<file path="config.mk">
export PLATFORM = ihp-sg13g2
export DESIGN_NAME = multicycle_control_fsm
export DESIGN_NICKNAME = d
export VERILOG_FILES = /design/src/rtl/multicycle_control_fsm.sv
export SDC_FILE = /design/constraint.sdc
export NUM_CORES = 1
export LEC_CHECK = 0
export BUFFER_PORTS_ARGS = -buffer_cell sg13g2_buf_2
export CORE_MARGIN = 35
export CORE_UTILIZATION = 47
export DETAILED_ROUTE_END_ITERATION = 6
export PLACE_DENSITY = 0.76
export SLEW_MARGIN = 20
export SYNTH_ARGS = -nofsm -noshare
export SYNTH_HDL_FRONTEND = slang
export SYNTH_SLANG_ARGS = --single-unit
</file>
<file path="constraint.sdc">
create_clock -name clk -period 0.9 [get_ports clk]
set_clock_uncertainty 0.1 [all_clocks]
set_input_delay 0.135 -clock clk [delete_from_list [all_inputs] [get_ports clk]]
set_output_delay 0.135 -clock clk [all_outputs]
set_load 0.05 [all_outputs]
</file>
<file path="src/rtl/multicycle_control_fsm.sv">
// Multicycle RV32I sequencer: steps the shared datapath through fetch/decode/execute/mem/writeback.
// Moore outputs except mem_ready-qualified fetch strobes and branch pc_write; all outputs 0 while rst.
`ifndef OPCODE_LEN
`define OPCODE_LEN 7
`endif
`ifndef FUNCT3_LEN
`define FUNCT3_LEN 3
`endif
`ifndef ALU_CNTL_BITS_COUNT
`define ALU_CNTL_BITS_COUNT 4
`endif
`ifndef IMM_TYPE_BITS_COUNT
`define IMM_TYPE_BITS_COUNT 3
`endif
`ifndef BRANCH_TYPE_BITS_COUNT
`define BRANCH_TYPE_BITS_COUNT 3
`endif

module multicycle_control_fsm #(
   parameter int unsigned MEM_WAIT_MAX = 16
) (
   input  logic                                 clk,
   input  logic                                 rst,
   input  logic [`OPCODE_LEN-1:0]               opcode,
   input  logic [`FUNCT3_LEN-1:0]               funct3,
   input  logic                                 funct7_bit5,
   input  logic                                 mem_ready,
   input  logic                                 branch_taken,
   output logic                                 mem_req,
   output logic                                 mem_we,
   output logic                                 adr_src,
   output logic                                 ir_write,
   output logic                                 pc_write,
   output logic                                 reg_write,
   output logic [1:0]                           alu_src_a,
   output logic [1:0]                           alu_src_b,
   output logic [`ALU_CNTL_BITS_COUNT-1:0]      alu_control,
   output logic [`IMM_TYPE_BITS_COUNT-1:0]      imm_type,
   output logic [1:0]                           result_src,
   output logic [`BRANCH_TYPE_BITS_COUNT-1:0]   branch_type,
   output logic                                 instr_retired,
   output logic                                 illegal_instr,
   output logic                                 bus_error
);
   localparam logic [`OPCODE_LEN-1:0] OPC_LOAD   = `OPCODE_LEN'(7'b0000011);
   localparam logic [`OPCODE_LEN-1:0] OPC_STORE  = `OPCODE_LEN'(7'b0100011);
   localparam logic [`OPCODE_LEN-1:0] OPC_OP     = `OPCODE_LEN'(7'b0110011);
   localparam logic [`OPCODE_LEN-1:0] OPC_OPIMM  = `OPCODE_LEN'(7'b0010011);
   localparam logic [`OPCODE_LEN-1:0] OPC_BRANCH = `OPCODE_LEN'(7'b1100011);
   localparam logic [`OPCODE_LEN-1:0] OPC_JAL    = `OPCODE_LEN'(7'b1101111);
   localparam logic [`OPCODE_LEN-1:0] OPC_JALR   = `OPCODE_LEN'(7'b1100111);
   localparam logic [`OPCODE_LEN-1:0] OPC_LUI    = `OPCODE_LEN'(7'b0110111);
   localparam logic [`OPCODE_LEN-1:0] OPC_AUIPC  = `OPCODE_LEN'(7'b0010111);

   localparam int CW = (MEM_WAIT_MAX > 1) ? $clog2(MEM_WAIT_MAX) : 1;
   localparam logic [CW-1:0] WAIT_LIM = CW'((MEM_WAIT_MAX == 0) ? 0 : MEM_WAIT_MAX - 1);

   typedef enum logic [3:0] {
      S_FETCH, S_DECODE, S_MEM_ADR, S_MEM_RD, S_MEM_WB, S_MEM_WR, S_EXEC_R, S_EXEC_I,
      S_ALU_WB, S_BRANCH, S_JAL, S_JALR, S_JALR_WB, S_LUI, S_TRAP
   } state_t;

   typedef enum logic [1:0] {ALU_OP_ADD, ALU_OP_SUB, ALU_OP_FUNCT} alu_op_t;

   state_t        state_q, state_d;
   logic [CW-1:0] wait_cnt_q, wait_cnt_d;
   logic          illegal_q, illegal_d;
   logic          bus_err_q, bus_err_d;

   logic    mem_req_c, mem_we_c, adr_src_c, ir_write_c, pc_write_c, reg_write_c, retired_c;
   logic [1:0] src_a_c, src_b_c, result_c;
   alu_op_t alu_op;
   logic [`ALU_CNTL_BITS_COUNT-1:0]    alu_ctl_c;
   logic [`IMM_TYPE_BITS_COUNT-1:0]    imm_c;

   always_comb begin
      state_d     = state_q;
      illegal_d   = illegal_q;
      bus_err_d   = bus_err_q;
      mem_req_c   = 1'b0;
      mem_we_c    = 1'b0;
      adr_src_c   = 1'b0;
      ir_write_c  = 1'b0;
      pc_write_c  = 1'b0;
      reg_write_c = 1'b0;
      retired_c   = 1'b0;
      src_a_c     = 2'd0;
      src_b_c     = 2'd0;
      result_c    = 2'd0;
      alu_op      = ALU_OP_ADD;
      unique case (state_q)
         S_FETCH: begin
            mem_req_c = 1'b1;
            src_b_c   = 2'd2;
            result_c  = 2'd2;
            if (mem_ready) begin
               ir_write_c = 1'b1;
               pc_write_c = 1'b1;
               state_d    = S_DECODE;
            end
         end
         S_DECODE: begin
            src_a_c = 2'd1;
            src_b_c = 2'd1;
            if (opcode == OPC_LOAD || opcode == OPC_STORE) state_d = S_MEM_ADR;
            else if (opcode == OPC_OP)     state_d = S_EXEC_R;
            else if (opcode == OPC_OPIMM)  state_d = S_EXEC_I;
            else if (opcode == OPC_BRANCH) state_d = S_BRANCH;
            else if (opcode == OPC_JAL)    state_d = S_JAL;
            else if (opcode == OPC_JALR)   state_d = S_JALR;
            else if (opcode == OPC_LUI)    state_d = S_LUI;
            else if (opcode == OPC_AUIPC)  state_d = S_ALU_WB;
            else begin
               state_d   = S_TRAP;
               illegal_d = 1'b1;
            end
         end
         S_MEM_ADR: begin
            src_a_c = 2'd2;
            src_b_c = 2'd1;
            state_d = (opcode == OPC_STORE) ? S_MEM_WR : S_MEM_RD;
         end
         S_MEM_RD: begin
            mem_req_c = 1'b1;
            adr_src_c = 1'b1;
            if (mem_ready) state_d = S_MEM_WB;
         end
         S_MEM_WB: begin
            reg_write_c = 1'b1;
            result_c    = 2'd1;
            retired_c   = 1'b1;
            state_d     = S_FETCH;
         end
         S_MEM_WR: begin
            mem_req_c = 1'b1;
            mem_we_c  = 1'b1;
            adr_src_c = 1'b1;
            if (mem_ready) begin
               retired_c = 1'b1;
               state_d   = S_FETCH;
            end
         end
         S_EXEC_R, S_EXEC_I: begin
            src_a_c = 2'd2;
            src_b_c = (state_q == S_EXEC_I) ? 2'd1 : 2'd0;
            alu_op  = ALU_OP_FUNCT;
            state_d = S_ALU_WB;
         end
         S_ALU_WB: begin
            reg_write_c = 1'b1;
            retired_c   = 1'b1;
            state_d     = S_FETCH;
         end
         S_BRANCH: begin
            src_a_c    = 2'd2;
            alu_op     = ALU_OP_SUB;
            pc_write_c = branch_taken;
            retired_c  = 1'b1;
            state_d    = S_FETCH;
         end
         S_JAL, S_JALR_WB: begin
            // Link value old_pc+4 goes to the GPR; the datapath takes the new PC from the ALU result register.
            src_a_c     = 2'd1;
            src_b_c     = 2'd2;
            reg_write_c = 1'b1;
            pc_write_c  = 1'b1;
            result_c    = 2'd2;
            retired_c   = 1'b1;
            state_d     = S_FETCH;
         end
         S_JALR: begin
            src_a_c = 2'd2;
            src_b_c = 2'd1;
            state_d = S_JALR_WB;
         end
         S_LUI: begin
            src_a_c     = 2'd3;
            src_b_c     = 2'd1;
            reg_write_c = 1'b1;
            result_c    = 2'd2;
            retired_c   = 1'b1;
            state_d     = S_FETCH;
         end
         default: state_d = S_TRAP;
      endcase

      // A ready arriving on the limit cycle has already moved the state on, so it wins.
      if (MEM_WAIT_MAX != 0 && mem_req_c && !mem_ready && wait_cnt_q == WAIT_LIM) begin
         state_d   = S_TRAP;
         bus_err_d = 1'b1;
      end
      wait_cnt_d = (mem_req_c && !mem_ready && state_d == state_q) ? wait_cnt_q + 1'b1 : '0;
   end

   always_comb begin
      alu_ctl_c = `ALU_CNTL_BITS_COUNT'(0);
      if (alu_op == ALU_OP_SUB) begin
         alu_ctl_c = `ALU_CNTL_BITS_COUNT'(1);
      end else if (alu_op == ALU_OP_FUNCT) begin
         unique case (funct3)
            3'b000:  alu_ctl_c = `ALU_CNTL_BITS_COUNT'((opcode == OPC_OP && funct7_bit5) ? 1 : 0);
            3'b001:  alu_ctl_c = `ALU_CNTL_BITS_COUNT'(7);
            3'b010:  alu_ctl_c = `ALU_CNTL_BITS_COUNT'(5);
            3'b011:  alu_ctl_c = `ALU_CNTL_BITS_COUNT'(6);
            3'b100:  alu_ctl_c = `ALU_CNTL_BITS_COUNT'(4);
            3'b101:  alu_ctl_c = `ALU_CNTL_BITS_COUNT'(funct7_bit5 ? 9 : 8);
            3'b110:  alu_ctl_c = `ALU_CNTL_BITS_COUNT'(3);
            default: alu_ctl_c = `ALU_CNTL_BITS_COUNT'(2);
         endcase
      end
   end

   always_comb begin
      imm_c = `IMM_TYPE_BITS_COUNT'(0);
      if (opcode == OPC_STORE)                         imm_c = `IMM_TYPE_BITS_COUNT'(1);
      else if (opcode == OPC_BRANCH)                   imm_c = `IMM_TYPE_BITS_COUNT'(2);
      else if (opcode == OPC_LUI || opcode == OPC_AUIPC) imm_c = `IMM_TYPE_BITS_COUNT'(3);
      else if (opcode == OPC_JAL)                      imm_c = `IMM_TYPE_BITS_COUNT'(4);
   end

   // Gating on rst directly makes mem_req/mem_we fall the moment reset rises, mid-access included.
   always_comb begin
      mem_req       = !rst && mem_req_c;
      mem_we        = !rst && mem_we_c;
      adr_src       = !rst && adr_src_c;
      ir_write      = !rst && ir_write_c;
      pc_write      = !rst && pc_write_c;
      reg_write     = !rst && reg_write_c;
      instr_retired = !rst && retired_c;
      illegal_instr = !rst && illegal_q;
      bus_error     = !rst && bus_err_q;
      alu_src_a     = rst ? 2'd0 : src_a_c;
      alu_src_b     = rst ? 2'd0 : src_b_c;
      result_src    = rst ? 2'd0 : result_c;
      alu_control   = rst ? '0 : alu_ctl_c;
      imm_type      = rst ? '0 : imm_c;
      branch_type   = (rst || state_q != S_BRANCH) ? '0 : `BRANCH_TYPE_BITS_COUNT'(funct3);
   end

   always_ff @(posedge clk or posedge rst) begin
      if (rst) begin
         state_q    <= S_FETCH;
         wait_cnt_q <= '0;
         illegal_q  <= 1'b0;
         bus_err_q  <= 1'b0;
      end else begin
         state_q    <= state_d;
         wait_cnt_q <= wait_cnt_d;
         illegal_q  <= illegal_d;
         bus_err_q  <= bus_err_d;
      end
   end
endmodule

</file>
==> results of run 1 <==
-- synthesized netlist by cell type --
master,instances
a21o_1,2
a21oi_1,14
a21oi_2,1
a221oi_1,1
a22oi_1,4
and2_1,5
and3_1,3
buf_1,3
buf_2,4
buf_8,2
dfrbpq_1,10
inv_1,3
inv_2,2
nand2_1,11
nand2b_1,10
nand3_1,4
nand3b_1,6
nand4_1,2
nor2_1,20
nor2b_1,11
nor3_1,7
nor4_1,4
nor4_2,2
o21ai_1,11
or2_1,3
or2_2,1
xnor2_1,4
xor2_1,3
-- cells by family after synthesis --
family                    count (synthesis)
AOI/OAI and AO/OA                        33
xor gates and xnor gates                  7
buffers and inverters                    14
DFF                                      10
and+or+nand+nor                          89
-- per-stage QoR --
| step | hold WS, ns | TNS (ns) |
|---|---|---|
| CTS | 0.141 | -8.11 |
| detailed placement | 0.178 | -6.03 |
| global placement | 0.171 | -4.85 |
| floorplan | 0.161 | -2.45 |
-- timing repair --
item                       4_1_cts
setup buffers                   16
resized for setup               66
pin swaps                       19
setup endpoints to repair       33
hold endpoints to repair         0
hold buffers                     0
cloned                           0
==> reports/metrics.yaml, run 1 <==
outcome: "stopped before the end"
haltStage: "global routing (5_1_grt)"
error_line: "[ERROR DPL-0038] Utilization greater than 100%, impossible to legalize"
hpwl_um: 5220
synth_cells: 153
die_y_um: 133
syn_nets: 168
synthSimpleGateAreaFrac_pct: 43.9
synth_comb_area_leader: "simple AND/OR/NAND/NOR gates"
avgSynthCellArea_um2: 12.3
seq_area_frac_synth_pct: 26.1
start_util_pct: 52.6
ys_top_cells_by_area: "dfrbpq_1, nor2_1, a21oi_1"
clock-sinks: 10
dp_slack_ns: -0.212
synth_area_um2: 1870
io-pin-count: 40
synth-seq-cells: 10
die_w_um: 133
cts-htree-levels: 1
placed_cells: 250
yosysTopAreaCell: "dfrbpq_1"
grt_max_degree: 9
rows: 15
numPortBuffers: 39
gp_congestion: 0.525
worst_path_end_type: "primary output"
numCtsBuffers: 3
synth_compound_area_share_pct: 17.3
postPlaceCellArea_um2: 2760
ys_warn_count: 1
crit_endpoint: "alu_control[3]"
synth.distinct_cells: 28
synth.area.mux_share_pct: 0
synth_xor_area_share_pct: 5.42
synth_top_area_share_pct: 26.1
root_buffer: "buf_2"
clk_path_buf_depth: 2
==> run 2, diff against run 1 <==
--- a/config.mk
+++ b/config.mk
@@ -6,10 +6,10 @@
 export NUM_CORES = 1
 export LEC_CHECK = 0
 export BUFFER_PORTS_ARGS = -buffer_cell sg13g2_buf_2
-export CORE_MARGIN = 35
-export CORE_UTILIZATION = 47
+export CORE_AREA = 35 35 126 129
 export DETAILED_ROUTE_END_ITERATION = 6
-export PLACE_DENSITY = 0.76
+export DIE_AREA = 0 0 161 164
+export PLACE_DENSITY_LB_ADDON = 0.15
 export SLEW_MARGIN = 20
 export SYNTH_ARGS = -nofsm -noshare
 export SYNTH_HDL_FRONTEND = slang
==> constraint.sdc (replaced) <==
create_clock -name clk -period 1.2 [get_ports clk]
set_clock_uncertainty 0.1 [all_clocks]
set_input_delay 0.18 -clock clk [delete_from_list [all_inputs] [get_ports clk]]
set_output_delay 0.18 -clock clk [all_outputs]
set_load 0.05 [all_outputs]
==> run 2 against run 1 <==
Net effect:
- the flow now finishes, with violations (negative setup slack)
- synthesized cell count is the same
- area after synthesis is the same
==> reports/metrics.yaml, run 2 <==
cts_tree: "done"
numCtsBuffers: 3
nets: 253
drv_fanout: 0
avgSynthCellArea_um2: 12.3
fmax_ghz: 0.786
taps: 0
period_share_pct: 106
drt_iter0_drc: 59
setup_ws_ns: -0.0720
dieArea_um2: 26400
via_count: 1349
synth_common_cells: "nor2_1, a21oi_1, nand2_1, nor2b_1, o21ai_1"
seq_area_frac_synth_pct: 26.1
crit_required_ns: 0.92
grt_max_degree: 8
ant_nets: 0
grt_pass1_vias: 1432
synth.distinct_cells: 28
antenna_cells: 0
power_density_nw_per_um2: 796
synth_cells: 153
outcome: "complete, but fails checks"
reg.largest.list: "state_q: 4 flops, wait_cnt_q: 4 flops"
relSlewSlack_pct: 91.6
antenna_found_initial: 0
postPlaceCellArea_um2: 2460
cts-htree-levels: 1
clk_latency_ns: 0.17
tightestPinTransition_ns: 0.211
synth-seq-cells: 10
numPortBuffers: 39
yosysTopAreaCell: "dfrbpq_1"
p_leak_nw: 340
synth_most_common_cell: "nor2_1"
rsz0062_at_grt: "yes"
whs_ns: 0.179
hpwl_um: 5060
ctsHoldBuffers: 0
hold_path_class: "register to register"
ys_warn_count: 1
finalSetupViolations: 15
crit_path_max_fanout: 6
seqCellArea_um2: 497
gp_congestion: 0.537
layout_common_cells: "buf_1, buf_8, buf_2"
rows: 24
wire_per_inst_um: 27.4
core-area_um2: 8230
yosys_most_used_dff: "dfrbpq_1"
critPathCaptureType: "primary output"
grt_overflow: 0
clk_path_buf_depth: 2
root_buffer: "buf_4"
areaGrowthSynthToFinish_pct: 68.2
clock-sinks: 10
hold_viol: 0
drc: 0
start_util_pct: 22.8
final_common_cell: "buf_1"
syn_nets: 168
die_w_um: 161
maxSlewViolCount: 0
via_per_inst: 5.72
period_needed_ns: 1.27
clk_pin_slew_worst_paths_ns: 0.05
synth_area_um2: 1870
final_cell_area_um2: 3150
grtUsageTotal_pct: 3.23
ys_top_cells_by_area: "dfrbpq_1, nor2_1, a21oi_1"
path_class: "register to primary output"
grt_pass1_wl_um: 9810
layout-drive-gt1-share_pct: 42.4
violations: "negative setup slack"
io-pin-count: 40
drt_first_pass_iters: 4
peakVddDrop_mv: 3.86
multiInputGateArea_um2: 1430
cp-start-kind: "register"
fill_cells: 552
synth_top_area_share_pct: 26.1
die_y_um: 164
arrival_ns: 0.99
max_cap_violations: 0
wirelength_um: 6470
## run 2: cell counts after synthesis
Identical to the previous run, type by type.
## run 2: worst paths after layout
check                      cells after the start  slack (ns)        endpoint        from
setup reg to reg                               8        0.10      state_q[2]  state_q[2]
setup / recovery                               5       -0.07  branch_type[2]  state_q[1]
hold / removal                                 1        0.18       illegal_q   illegal_q
max in group asynchronous                      5        0.29   wait_cnt_q[1]         rst
min in group asynchronous                      4        0.51       bus_err_q         rst
hold reg to reg                                1        0.18       illegal_q   illegal_q
## run 2: routing by layer
| metal | track usage [%] | wire length [um] | vias up |
|---|---|---|---|
| Metal5 | 0 | 0 | - |
| Metal4 | 0 | 168 | 0 |
| Metal3 | 4.95 | 2670 | 38 |
| Metal2 | 8.39 | 3630 | 606 |
| Metal1 | - | - | 705 |
## run 2: cells by family (layout without fill, tap and decap cells)
group	Yosys count	after routing	share of synthesized area (%)
simple gates	89	89	43.9
flops	10	10	26.1
xor+xnor	7	7	5.42
compound gates	33	33	17.3
buf+inv	14	97	7.26
## run 2: final cells by class
type,instances,share of cell area (%)
timing repair buffer,89,36.3
inverter,5,1.32
multi-input combinational,129,45.2
clock buffer,3,1.38
sequential,10,15.8
## run 2: repair_timing
| item | in CTS | in global routing |
|---|---|---|
| pin swaps | 19 | 13 |
| endpoints found under the setup margin | 20 | 25 |
| resized for setup | 75 | 19 |
| setup buffers | 10 | 9 |
## run 2: report_power, final
part	total [mW]	internal, mW	switching (mW)
Combinational	1.70	0.808	0.892
Clock	0.168	0.0918	0.0757
Sequential	0.641	0.566	0.0755
Total	2.51	1.47	1.04
## run 2: stage by stage
stage	std cells	setup TNS, ns	setup slack (ns)	utilization [%]	power [mW]
global placement	218	-0.00699	-0.00699	29.9	1.81
detailed placement	218	-0.0234	-0.0126	29.9	1.82
finish	236	-0.647	-0.0720	38.3	2.51
floorplan	153	-0.0132	-0.00659	-	1.45
CTS	229	-0.577	-0.0641	36.4	2.38
global route	236	-1.89	-0.131	38.3	2.66
## run 2: critical path, stage by stage (launching register included)
cell and delay (ns):
dfrbpq_2 0.22, nand2b_1 0.12, nor4_2 0.13, buf_2 0.13, and2_1 0.12, buf_8 0.10
No activity file was read; power rests on OpenSTA's default activity.
